`src/rtl/bsram_port_arbiter_if.sv`:
```
// Requester-side bus of the BSRAM port arbiter: per-channel request fields,
// one-hot accept strobe and the shared read-response return path.
interface bsram_port_arbiter_if #(
   parameter int NCH = 3,
   parameter int AW  = 15,
   parameter int DW  = 8
);
   logic [NCH-1:0]    req_valid;
   logic [NCH-1:0]    req_we;
   logic [NCH-1:0]    req_lock;
   logic [NCH*AW-1:0] req_addr;
   logic [NCH*DW-1:0] req_wdata;
   logic [NCH-1:0]    req_ready;
   logic [NCH-1:0]    rsp_valid;
   logic [DW-1:0]     rsp_data;

   modport master (
      output req_valid, req_we, req_lock, req_addr, req_wdata,
      input  req_ready, rsp_valid, rsp_data
   );

   modport slave (
      input  req_valid, req_we, req_lock, req_addr, req_wdata,
      output req_ready, rsp_valid, rsp_data
   );
endinterface

```
`src/rtl/bsram_port_arbiter.sv`:
```
// N-channel arbiter sharing one single-port BSRAM: fixed-priority or
// round-robin selection, bounded burst locking and latency-matched read
// response routing back to the requesting channel.
module bsram_port_arbiter #(
   parameter int NCH       = 3,
   parameter int AW        = 15,
   parameter int DW        = 8,
   parameter int RD_LAT    = 1,
   parameter int RR_MODE   = 1,
   parameter int MAX_BURST = 4
) (
   input  logic                MEMORY_CLK,
   input  logic                rst_n,
   bsram_port_arbiter_if.slave bus,
   output logic                mem_ce,
   output logic                mem_we,
   output logic [AW-1:0]       mem_ad,
   output logic [DW-1:0]       mem_din,
   input  logic [DW-1:0]       mem_dout,
   output logic [2:0]          grant_id,
   output logic                busy
);
   localparam int         PW   = (NCH > 1) ? $clog2(NCH) : 1;
   localparam logic [3:0] MAXB = 4'(MAX_BURST);

   logic [PW-1:0]  ptr;
   logic [3:0]     burst_cnt;
   logic           prev_xfer;
   logic [AW-1:0]  ad_q;
   logic [DW-1:0]  din_q;
   logic [NCH-1:0] gmask, others, cand, win_oh;
   logic [2:0]     win_id;
   logic           hold, found, xfer, rd_xfer;
   int             idx;

   logic [RD_LAT:1] vld_pipe;
   logic [2:0]      id_pipe [1:RD_LAT];

   // one-hot mask of the most recent grant, used for lock and exclusion
   for (genvar i = 0; i < NCH; i++) begin : g_mask
      assign gmask[i] = (grant_id == 3'(i));
   end

   // winner select: lock hold first, then priority search over candidates
   always_comb begin
      hold   = prev_xfer && |(gmask & bus.req_valid & bus.req_lock) && (burst_cnt < MAXB);
      others = bus.req_valid & ~gmask;
      cand   = (prev_xfer && burst_cnt >= MAXB && |others) ? others : bus.req_valid;
      win_oh = '0;
      win_id = grant_id;
      found  = 1'b0;
      idx    = 0;
      if (hold) begin
         win_oh = gmask & bus.req_valid;
      end else begin
         for (int k = 0; k < NCH; k++) begin
            idx = (RR_MODE != 0) ? int'(ptr) + k : k;
            if (idx >= NCH) idx = idx - NCH;
            if (!found && cand[idx]) begin
               found       = 1'b1;
               win_oh[idx] = 1'b1;
               win_id      = 3'(idx);
            end
         end
      end
   end

   // memory-side mux; address and write data park on the last value when idle
   always_comb begin
      mem_ad  = ad_q;
      mem_din = din_q;
      mem_we  = 1'b0;
      for (int i = 0; i < NCH; i++) begin
         if (win_oh[i]) begin
            mem_ad  = bus.req_addr[i*AW +: AW];
            mem_din = bus.req_wdata[i*DW +: DW];
            mem_we  = bus.req_we[i];
         end
      end
   end

   assign mem_ce        = |bus.req_valid;
   assign bus.req_ready = win_oh;
   assign xfer          = |win_oh;
   assign rd_xfer       = xfer & ~mem_we;

   // arbiter state: rotation pointer, burst counter, last grant
   always_ff @(posedge MEMORY_CLK or negedge rst_n) begin
      if (!rst_n) begin
         ptr       <= '0;
         burst_cnt <= '0;
         grant_id  <= '0;
         prev_xfer <= 1'b0;
         ad_q      <= '0;
         din_q     <= '0;
      end else begin
         prev_xfer <= xfer;
         ad_q      <= mem_ad;
         din_q     <= mem_din;
         if (xfer) begin
            grant_id  <= win_id;
            burst_cnt <= hold ? burst_cnt + 4'd1 : 4'd1;
            ptr       <= (win_id == 3'(NCH-1)) ? '0 : PW'(win_id + 3'd1);
         end
      end
   end

   // read-response pipeline carrying {valid, id} for RD_LAT cycles
   always_ff @(posedge MEMORY_CLK or negedge rst_n) begin
      if (!rst_n) begin
         vld_pipe <= '0;
         for (int s = 1; s <= RD_LAT; s++) id_pipe[s] <= '0;
      end else begin
         vld_pipe[1] <= rd_xfer;
         id_pipe[1]  <= win_id;
         for (int s = 2; s <= RD_LAT; s++) begin
            vld_pipe[s] <= vld_pipe[s-1];
            id_pipe[s]  <= id_pipe[s-1];
         end
      end
   end

   for (genvar i = 0; i < NCH; i++) begin : g_rsp
      assign bus.rsp_valid[i] = vld_pipe[RD_LAT] && (id_pipe[RD_LAT] == 3'(i));
   end

   assign bus.rsp_data = vld_pipe[RD_LAT] ? mem_dout : '0;
   assign busy         = |vld_pipe;
endmodule

```
`src/flat_wrapper.sv`:
```
// flat-port wrapper written by rule: the top's interface ports become plain ports
module bsram_port_arbiter_flat 
#(
   parameter int NCH       = 3,
   parameter int AW        = 15,
   parameter int DW        = 8,
   parameter int RD_LAT    = 1,
   parameter int RR_MODE   = 1,
   parameter int MAX_BURST = 4
)
  (MEMORY_CLK, rst_n, mem_ce, mem_we, mem_ad, mem_din, mem_dout, grant_id, busy, bus_req_valid, bus_req_we, bus_req_lock, bus_req_addr, bus_req_wdata, bus_req_ready, bus_rsp_valid, bus_rsp_data);
  bsram_port_arbiter_if #(.NCH(NCH), .AW(AW), .DW(DW)) bus_i ();
  input  logic MEMORY_CLK;
  input  logic rst_n;
  output logic mem_ce;
  output logic mem_we;
  output logic [AW-1:0] mem_ad;
  output logic [DW-1:0] mem_din;
  input  logic [DW-1:0] mem_dout;
  output logic [2:0] grant_id;
  output logic busy;
  input wire logic [$bits(bus_i.req_valid)-1:0] bus_req_valid;
  input wire logic [$bits(bus_i.req_we)-1:0] bus_req_we;
  input wire logic [$bits(bus_i.req_lock)-1:0] bus_req_lock;
  input wire logic [$bits(bus_i.req_addr)-1:0] bus_req_addr;
  input wire logic [$bits(bus_i.req_wdata)-1:0] bus_req_wdata;
  output wire logic [$bits(bus_i.req_ready)-1:0] bus_req_ready;
  output wire logic [$bits(bus_i.rsp_valid)-1:0] bus_rsp_valid;
  output wire logic [$bits(bus_i.rsp_data)-1:0] bus_rsp_data;
  assign bus_i.req_valid = bus_req_valid;
  assign bus_i.req_we = bus_req_we;
  assign bus_i.req_lock = bus_req_lock;
  assign bus_i.req_addr = bus_req_addr;
  assign bus_i.req_wdata = bus_req_wdata;
  assign bus_req_ready = bus_i.req_ready;
  assign bus_rsp_valid = bus_i.rsp_valid;
  assign bus_rsp_data = bus_i.rsp_data;
  bsram_port_arbiter #(.NCH(NCH), .AW(AW), .DW(DW), .RD_LAT(RD_LAT), .RR_MODE(RR_MODE), .MAX_BURST(MAX_BURST)) u_core (.MEMORY_CLK(MEMORY_CLK), .rst_n(rst_n), .bus(bus_i), .mem_ce(mem_ce), .mem_we(mem_we), .mem_ad(mem_ad), .mem_din(mem_din), .mem_dout(mem_dout), .grant_id(grant_id), .busy(busy));
endmodule
```
`config.mk`:
```
export PLATFORM = asap7
export DESIGN_NAME = bsram_port_arbiter_flat
export DESIGN_NICKNAME = d
export VERILOG_FILES = /design/src/rtl/bsram_port_arbiter_if.sv /design/src/rtl/bsram_port_arbiter.sv /design/src/flat_wrapper.sv
export SDC_FILE = /design/constraint.sdc
export NUM_CORES = 1
export LEC_CHECK = 0
export BUFFER_PORTS_ARGS = -buffer_cell BUFx4_ASAP7_75t_R
export CAP_MARGIN = 30
export CELL_PAD_IN_SITES_DETAIL_PLACEMENT = 2
export CELL_PAD_IN_SITES_GLOBAL_PLACEMENT = 2
export CORE_MARGIN = 1
export CORE_UTILIZATION = 30
export CORNER = WC
export DETAILED_ROUTE_END_ITERATION = 12
export PLACE_DENSITY_LB_ADDON = 0.25
export SYNTH_ARGS = -nofsm -noshare
export SYNTH_HDL_FRONTEND = slang
export SYNTH_SLANG_ARGS = --single-unit
export TNS_END_PERCENT = 100
```
`constraint.sdc`:
```
# times in ps, capacitances in fF
create_clock -name MEMORY_CLK -period 910 [get_ports MEMORY_CLK]
set_input_delay 182 -clock MEMORY_CLK [delete_from_list [all_inputs] [get_ports MEMORY_CLK]]
set_output_delay 182 -clock MEMORY_CLK [all_outputs]
set_load 2 [all_outputs]
```
==> impl_metrics.json, run 1 <==
{
  "worst_ir_drop_vdd_v": 0.00231,
  "final-max-slew-violation-count": 0,
  "holdPathStages": 1,
  "clk_latency_ps": 79,
  "holdCritStartpoint": "u_core.burst_cnt[2]",
  "cp-end-kind": "output port",
  "use_m2": 0.173,
  "dp_cells": 485,
  "clock-sinks": 36,
  "critPathMaxStageDelay_ps": 95,
  "fin_crit_ps": 884,
  "r2r-end": "u_core.busy",
  "power.density_mw_per_mm2": 5900,
  "postCtsHoldBufs": 0,
  "via_count": 3258,
  "clockBufferDepth": 2,
  "hold_ws_ps": 90.1,
  "total_power_mw": 0.312,
  "route.detailed.drc": 0,
  "finalCritPeriodShare": 0.971,
  "final_common_cell": "BUFx4",
  "grt_pass1_vias": 3400,
  "leakagePower_nw": 557,
  "ys_seq_elements": 36,
  "cts_setup_buffers": 2,
  "critPathBufInv": 4,
  "hold_end": "u_core.burst_cnt[2]",
  "ff2ff_setup_slack_ps": 313,
  "seq_area_frac_synth": 0.376,
  "synth_warnings": 1,
  "skew_ps": 5.31,
  "worst_pin_slew_ps": 144,
  "clkSlewWorstSetupHoldPaths_ps": 32,
  "grt_pass1_wl_mm": 1.71,
  "die_w_um": 13.0,
  "hpwl_um": 870,
  "first_iter_violations": 48,
  "gr-usage-m3": 0.151,
  "worstPathArrival_ps": 702,
  "timing.fmax_ghz": 1.13,
  "crit_type": "flop to output port",
  "final_cell_mix": "BUFx4 (135), DFFASRHQNx1 (36), TIEHIx1 (36), AO21x1 (30), NAND2x1 (27)",
  "post-route-util": 0.447,
  "initial_core_util": 0.306,
  "fin_area_um2": 52.9,
  "grt-busiest-layer": "M2",
  "syn_to_final_growth_pct": 45.8,
  "drt-total-wl_mm": 1.12,
  "crit_fanout": 34,
  "layout-drive-gt1-share": 0.536,
  "maxSlewHeadroom": 0.550,
  "synthCells": 258,
  "ys_types": 37,
  "critPathLaunchType": "flop",
  "hold_viol_final": 0,
  "path_cells": "BUFx6f > BUFx3 > NOR2x1 > AND5x1 > OA211x2 > AO21x1 > OA31x2 > BUFx6f > NAND2x1 > OA211x2 > OA22x2 > BUFx4",
  "insertedDiodeCount": 0,
  "io_pins": 131,
  "track_usage": 0.0798,
  "worst_path_max_delay_cell": "DFFASRHQNx1",
  "gr-total-overflow": 0,
  "cts_tree": "done",
  "finalSetupViolCount": 0,
  "drt_first_pass_iters": 4,
  "nNetsFinal": 504,
  "cts_resized": 0,
  "die_y_um": 13.0,
  "regToRegStartpoint": "u_core.grant_id[1]",
  "avgViaCountPerCell": 6.57,
  "fp-row-count": 40,
  "grtUsagem4": 0.0388,
  "fin_ws_ps": 25.9,
  "mappedNetlistArea_um2": 36.3,
  "fin_cells": 496,
  "gp_congestion": 0.562,
  "required_ps": 728,
  "clockRootBuffer": "BUFx4",
  "rsz0062_at_grt": "no",
  "numCtsBuffers": 5,
  "grt_max_degree": 37,
  "preCtsSetupSlack_ps": 41.4,
  "dieArea_um2": 169,
  "status": "finished, final reports clean",
  "max_cap_violations": 0,
  "placed_cell_area_um2": 51.5,
  "wl_per_cell_um": 2.26,
  "crit_family": "compound AO/OA/AOI/OAI gates",
  "fin_tns_setup_ps": 0,
  "r2r_cells": 10,
  "htreeDepth": 2,
  "coreArea_um2": 118,
  "numPortBuffers": 130,
  "postRouteAntennaNets": 0,
  "syn_avg_cell_area_um2": 0.141,
  "hp-class": "flop to flop"
}
-- how the worst max path moves through the flow --
stage	from	end	depth (start not counted)
after floorplan	bus_req_valid[1]	mem_ad[8]	11
after global placement	bus_req_valid[1]	mem_ad[13]	10
after detailed placement	bus_req_valid[1]	mem_ad[7]	10
after CTS	u_core.grant_id[0]	mem_ad[0]	10
after global routing	u_core.grant_id[1]	mem_din[4]	12
final	u_core.grant_id[1]	mem_ad[7]	12
-- layout make-up --
type | instances | area (µm²)
Inverter | 18 | 0.904
Tie cell | 36 | 1.57
Fill cell | 758 | 65.5
Tap cell | 80 | 2.33
Clock buffer | 7 | 0.860
Sequential cell | 36 | 13.6
Multi-Input combinational cell | 180 | 19.3
Timing Repair Buffer | 139 | 14.2
-- state kept, by name, indices dropped and copies added, names as in the netlist --
name and cells:
u_core.busy 1, u_core.prev_xfer 1, u_core.ad_q 15, u_core.din_q 8
u_core.grant_id 3, u_core.burst_cnt 3, u_core.ptr 2, u_core.id_pipe 3
-- metal layers --
layer	up-vias	wire (µm)
M2	1752	417
M3	205	495
M6	0	0
M7	-	0
M1	1217	-
M4	80	125
M5	4	80
-- power breakdown --
| part | internal [mW] | total (mW) | switching (mW) |
|---|---|---|---|
| Clock | 0.0135 | 0.0250 | 0.0115 |
| Combinational | 0.118 | 0.214 | 0.0961 |
| Sequential | 0.0625 | 0.0725 | 0.00990 |
-- synth_stat cells, drive strengths merged --
cell | instances | share of area
DFFASRHQN | 36 | 0.38
AO21 | 30 | 0.072
NAND2 | 27 | 0.065
BUF | 23 | 0.065
INV | 18 | 0.025
OA211 | 18 | 0.058
OA22 | 17 | 0.068
NOR2 | 13 | 0.035
OA21 | 12 | 0.034
AND2 | 11 | 0.027
AND4 | 8 | 0.023
AO22 | 7 | 0.026
AO221 | 6 | 0.024
OR4 | 5 | 0.014
AND3 | 4 | 0.010
OR2 | 4 | 0.0096
OR3 | 4 | 0.010
AND5 | 2 | 0.0064
AOI21 | 2 | 0.0064
OA31 | 2 | 0.012
OAI21 | 2 | 0.0064
OR5 | 2 | 0.0064
AO211 | 1 | 0.0064
AO222 | 1 | 0.0048
NAND3 | 1 | 0.0044
OAI22 | 1 | 0.0040
TIEHI | 1 | 0.0012
-- logic make-up (layout without fill, tap and decap cells) --
logic type / count (synthesis) / count (layout) / synth area share
other: 1 / 36 / 0.00121
buffers and inverters: 41 / 164 / 0.0900
AND/OR/NAND/NOR: 81 / 81 / 0.210
flip-flops: 36 / 36 / 0.376
AO/OA/AOI/OAI: 99 / 99 / 0.322
Note: power is estimated with default switching activity, not from simulation.
==> run 2: changes to the inputs <==
--- a/config.mk
+++ b/config.mk
@@ -5,6 +5,7 @@
 export SDC_FILE = /design/constraint.sdc
 export NUM_CORES = 1
 export LEC_CHECK = 0
+export ABC_AREA = 1
 export BUFFER_PORTS_ARGS = -buffer_cell BUFx4_ASAP7_75t_R
 export CAP_MARGIN = 30
 export CELL_PAD_IN_SITES_DETAIL_PLACEMENT = 2
@@ -13,7 +14,7 @@
 export CORE_UTILIZATION = 30
 export CORNER = WC
 export DETAILED_ROUTE_END_ITERATION = 12
-export PLACE_DENSITY_LB_ADDON = 0.25
+export PLACE_DENSITY_LB_ADDON = 0.1
 export SYNTH_ARGS = -nofsm -noshare
 export SYNTH_HDL_FRONTEND = slang
 export SYNTH_SLANG_ARGS = --single-unit
==> constraint.sdc (replaced) <==
# times in ps, capacitances in fF
create_clock -name MEMORY_CLK -period 880 [get_ports MEMORY_CLK]
set_input_delay 176 -clock MEMORY_CLK [delete_from_list [all_inputs] [get_ports MEMORY_CLK]]
set_output_delay 176 -clock MEMORY_CLK [all_outputs]
set_load 2 [all_outputs]
==> impl_metrics.json, run 2 <==
{
  "drt-total-wl_mm": 1.37,
  "fin_ws_ps": -6.98,
  "layout-drive-gt1-share": 0.419,
  "crit_type": "flop to output port",
  "final_cell_mix": "BUFx4 (112), OAI21x1 (82), INVx1 (78), NOR2x1 (39)",
  "r2r_cells": 17,
  "crit_fanout": 7,
  "htreeDepth": 2,
  "gr-total-overflow": 0,
  "track_usage": 0.0880,
  "regToRegStartpoint": "u_core.grant_id[2]",
  "finalCritPeriodShare": 1.01,
  "hpwl_mm": 1.02,
  "seq_area_frac_synth": 0.309,
  "finalSetupViolCount": 24,
  "r2r-end": "u_core.ad_q[9]",
  "insertedDiodeCount": 0,
  "hold_viol_final": 0,
  "coreArea_um2": 144,
  "hp-class": "input pin to async pin",
  "synth_ff_type": "DFFASRHQNx1",
  "io_pins": 131,
  "synth_top_area_cell": "DFFASRHQNx1",
  "numPortBuffers": 130,
  "clkSlewWorstSetupHoldPaths_ps": 36,
  "hold_ws_ps": 115,
  "cts_tree": "done",
  "yosysMostFrequentCell": "OAI21x1",
  "route.detailed.drc": 0,
  "violations": "setup timing",
  "numCtsBuffers": 5,
  "startpoint": "u_core.grant_id[2]",
  "clockRootBuffer": "BUFx4",
  "largest_register_ff_count": 15,
  "ff2ff_setup_slack_ps": 222,
  "skew_ps": 5.55,
  "max_cap_violations": 0,
  "ys_top_cells_by_count": "OAI21x1 (82), INVx1 (80), NOR2x1 (41)",
  "fp-row-count": 44,
  "syn_to_final_growth_pct": 54.2,
  "worstSetupEndpoint": "mem_ad[12]",
  "final-max-slew-violation-count": 0,
  "maxSlewHeadroom": 0.548,
  "regMostFlops": "u_core.ad_q",
  "mappedNetlistArea_um2": 44.1,
  "die_y_um": 14.1,
  "grt_pass1_wl_mm": 2.16,
  "initial_core_util": 0.307,
  "synth_warnings": 1,
  "via_count": 3928,
  "syn_avg_cell_area_um2": 0.118,
  "fin_cells": 673,
  "worstPathArrival_ps": 711,
  "fin_crit_ps": 887,
  "critPathLaunchType": "flop",
  "wl_per_cell_um": 2.04,
  "clockBufferDepth": 2,
  "rsz0062_at_grt": "yes",
  "clk_latency_ps": 83,
  "clock-sinks": 36,
  "postCtsHoldBufs": 0,
  "timing.fmax_ghz": 1.13,
  "avgViaCountPerCell": 5.84,
  "drt_first_pass_iters": 2,
  "fin_area_um2": 68.0,
  "status": "finished, violations left",
  "placed_cell_area_um2": 61.2,
  "dieArea_um2": 199,
  "final_common_cell": "BUFx4",
  "first_iter_violations": 38,
  "async_flop_share": 1.00,
  "gp_congestion": 0.537,
  "cp-end-kind": "output port",
  "synthTopCellsByArea": "DFFASRHQNx1 (31%), OAI21x1 (22%), NOR2x1 (8.1%), INVx1 (7.9%), AND2x2 (7.1%)",
  "preCtsSetupSlack_ps": -1.47,
  "die_w_um": 14.1,
  "ys_types": 31,
  "grt_pass1_vias": 4200,
  "required_ps": 704,
  "worst_pin_slew_ps": 145,
  "ys_seq_elements": 36,
  "synthCells": 374,
  "grt_max_degree": 37,
  "synth_top_area_share": 0.309,
  "dp_cells": 629,
  "nNetsFinal": 672,
  "reg.largest.list": "u_core.ad_q (15), u_core.din_q (8)",
  "postRouteAntennaNets": 0
}
[run 2: how the worst min path moves through the flow]
| stage | to | slack, ps |
|---|---|---|
| 6_report | u_core.din_q[2] | 115 |
| 5_1_grt | u_core.din_q[2] | 111 |
| 4_1_cts | u_core.din_q[2] | 114 |
| 3_5_place_dp | u_core.burst_cnt[1] | 119 |
| 3_3_place_gp | u_core.burst_cnt[0] | 119 |
| 2_1_floorplan | u_core.burst_cnt[0] | 113 |
[run 2: final cells by class]
cell class	count	area, µm²
Clock buffer	7	0.860
Clock inverter	1	0.0729
Fill cell	1018	75.7
Inverter	83	3.81
Multi-Input combinational cell	236	25.2
Sequential cell	36	13.6
Tap cell	88	2.57
Tie cell	36	1.57
Timing Repair Buffer	185	20.2
Timing Repair inverter	1	0.0875
[run 2: worst max-delay path, stage by stage (launching register included)]
cell         delay [ps]
DFFASRHQNx1         126
NAND2x2              46
OAI21x1              32
BUFx6f               35
NAND3x2              22
AOI21x1              23
OAI21x1              34
NAND3x1              29
NAND2x2              24
BUFx6f               28
OAI21x1              14
OAI21x1              24
BUFx6f               43
BUFx12f              33
AND2x2               30
NOR2x1               20
OAI21x1              25
BUFx4f               34
[run 2: what timing repair did]
| item | in CTS | in global routing |
|---|---|---|
| setup buffers | 29 | 1 |
| pin swaps | 22 | 2 |
| gates resized for setup | 76 | 2 |
| cloned | 5 | 1 |
| setup endpoints to repair | 25 | 25 |
[run 2: routing by layer]
metal  vias to the layer above  global-route usage  wire length [µm]
M4                          82              0.0259                83
M3                         184               0.174               653
M6                           0                   0                 0
M7                           -                   0                 0
M1                        1544                   -                 -
M5                           0              0.0374                90
M2                        2118               0.192               542
[run 2: logic make-up after synthesis]
kind of cell,Yosys count,share of synthesized area
XOR/XNOR,1,0.00364
other,1,0.000992
buffers and inverters,101,0.130
flip-flops,36,0.309
AO/OA/AOI/OAI,104,0.280
AND/OR/NAND/NOR,131,0.276
[run 2: per-stage QoR]
step,setup TNS (ps),utilization
2_1_floorplan,0,-
6_report,-55.9,0.473
3_3_place_gp,0,0.426
5_1_grt,-913,0.473
3_5_place_dp,-1.47,0.426
4_1_cts,-0.293,0.472
Power of run 2 is left out: the tool's default activity adds up to more than one toggle a clock period on the data nets, which glitch-free logic cannot reach.
==> run 3: changes to the inputs <==
--- a/config.mk
+++ b/config.mk
@@ -15,6 +15,7 @@
 export CORNER = WC
 export DETAILED_ROUTE_END_ITERATION = 12
 export PLACE_DENSITY_LB_ADDON = 0.1
+export REMOVE_ABC_BUFFERS = 1
 export SYNTH_ARGS = -nofsm -noshare
 export SYNTH_HDL_FRONTEND = slang
 export SYNTH_SLANG_ARGS = --single-unit
==> impl_metrics.json, run 3 (synthesized netlist as in run 2, its figures left out) <==
{
  "maxSlewHeadroom": 0.539,
  "final_cell_mix": "BUFx4 (111), OAI21x1 (82), INVx1 (77), NOR2x1 (39)",
  "fillers": 1017,
  "skew_ps": 5.32,
  "fin_ws_ps": 4.18,
  "wl_per_cell_um": 2.02,
  "dp_cells": 618,
  "fin_cells": 662,
  "coreArea_um2": 144,
  "numPortBuffers": 130,
  "fp-row-count": 44,
  "crit_type": "flop to output port",
  "first_iter_violations": 41,
  "grt_pass1_wl_mm": 2.07,
  "route.detailed.drc": 0,
  "preCtsSetupSlack_ps": 9.50,
  "timing.fmax_ghz": 1.14,
  "fin_crit_ps": 876,
  "critPathLaunchType": "flop",
  "placed_cell_area_um2": 60.4,
  "gp_congestion": 0.546,
  "drt_first_pass_iters": 4,
  "largest_register_ff_count": 15,
  "hpwl_um": 981,
  "track_usage": 0.0836,
  "fin_area_um2": 67.5,
  "clk_latency_ps": 82,
  "worstPathArrival_ps": 700,
  "rsz0062_at_grt": "yes",
  "m4WireLength_um": 121,
  "cts_tree": "done",
  "finalSetupViolCount": 0,
  "grt_pass1_vias": 4099,
  "postRouteAntennaNets": 0,
  "status": "finished, final reports clean",
  "routed-wl-m3_um": 642,
  "clockBufferDepth": 2,
  "avgViaCountPerCell": 5.79,
  "hold_viol_final": 0,
  "nNetsFinal": 662,
  "crit_fanout": 7,
  "initial_core_util": 0.307,
  "drt-total-wl_mm": 1.34,
  "reg.largest.list": "u_core.ad_q (15), u_core.din_q (8)",
  "r2r_cells": 16,
  "regMostFlops": "u_core.ad_q",
  "worst_pin_slew_ps": 147,
  "cp-end-kind": "output port",
  "via_count": 3836,
  "drt-m2-wl_um": 507,
  "clockRootBuffer": "BUFx4",
  "clock-sinks": 36,
  "hp-class": "input pin to async pin",
  "layout-drive-gt1-share": 0.411,
  "grt_max_degree": 37,
  "finalCritPeriodShare": 0.995,
  "max_cap_violations": 0,
  "insertedDiodeCount": 0,
  "die_w_um": 14.1,
  "postCtsHoldBufs": 0,
  "final_common_cell": "BUFx4",
  "syn_to_final_growth_pct": 53.1,
  "io_pins": 131,
  "gr-total-overflow": 0,
  "required_ps": 704,
  "numCtsBuffers": 5,
  "dieArea_um2": 199,
  "htreeDepth": 2,
  "clkSlewWorstSetupHoldPaths_ps": 35,
  "die_y_um": 14.1,
  "final-max-slew-violation-count": 0
}
## run 3: cell types whose count changed in the layout (fill, tap and decap cells not counted), sizes merged
cell	previous run	this run
BUF	192	183
INV	85	83
## run 3: final timing paths
path / start / to / slack, ps
min: rst_n / u_core.din_q[7] / 115
max reg2reg: u_core.grant_id[0] / u_core.ad_q[14] / 233
min reg2reg: u_core.burst_cnt[2] / u_core.burst_cnt[2] / 117
max: u_core.grant_id[0] / mem_ad[8] / 4
min in group MEMORY_CLK: u_core.burst_cnt[2] / u_core.burst_cnt[2] / 117
max in group asynchronous: rst_n / u_core.id_pipe[1] / 721
## run 3: timing repair
action                     4_1_cts  5_1_grt
setup buffers                   13       16
hold endpoints to repair         0        0
gates resized for setup         38       59
setup endpoints to repair       24       26
cloned                           5        3
pin swaps                       13       32
## run 3: stage by stage
step,hold WS (ps),util,TNS (ps)
after detailed placement,115,0.420,0
final,115,0.470,0
after global routing,114,0.470,-489
after floorplan,107,-,-4975
after global placement,114,0.420,0
after CTS,115,0.445,-5.67
## run 3: final cells by class
class                      count  area (µm²)  area share
tap                           88        2.57      0.0380
tie                           36        1.57      0.0233
multi-input combinational    236        25.4       0.376
clock buffer                   7       0.787      0.0117
sequential                    36        13.6       0.202
inverter                      83        3.82      0.0566
timing repair buffer         176        19.7       0.292
## run 3: critical path, stage by stage (launching register included)
cell and delay (ps):
DFFASRHQNx1 126, NAND2x2 48, OAI21x1 33, BUFx3 40, NAND3x2 24, AOI21x1 21, OAI21x1 33, NAND3x1 26
NAND2x2 30, OAI21x1 18, OAI21x1 31, BUFx6f 43, BUFx12f 31, AND2x2 30, NOR2x1 17, OAI21x1 30
BUFx6f 33
## run 3: per-layer routing
| layer | track usage | up-vias | part of all wire |
|---|---|---|---|
| M7 | 0 | - | 0 |
| M6 | 0 | 0 | 0 |
| M5 | 0.0342 | 0 | 0.051 |
| M4 | 0.0366 | 59 | 0.090 |
| M3 | 0.167 | 185 | 0.48 |
| M2 | 0.171 | 2070 | 0.38 |
| M1 | - | 1522 | - |
Power of run 3 is left out for the same reason.
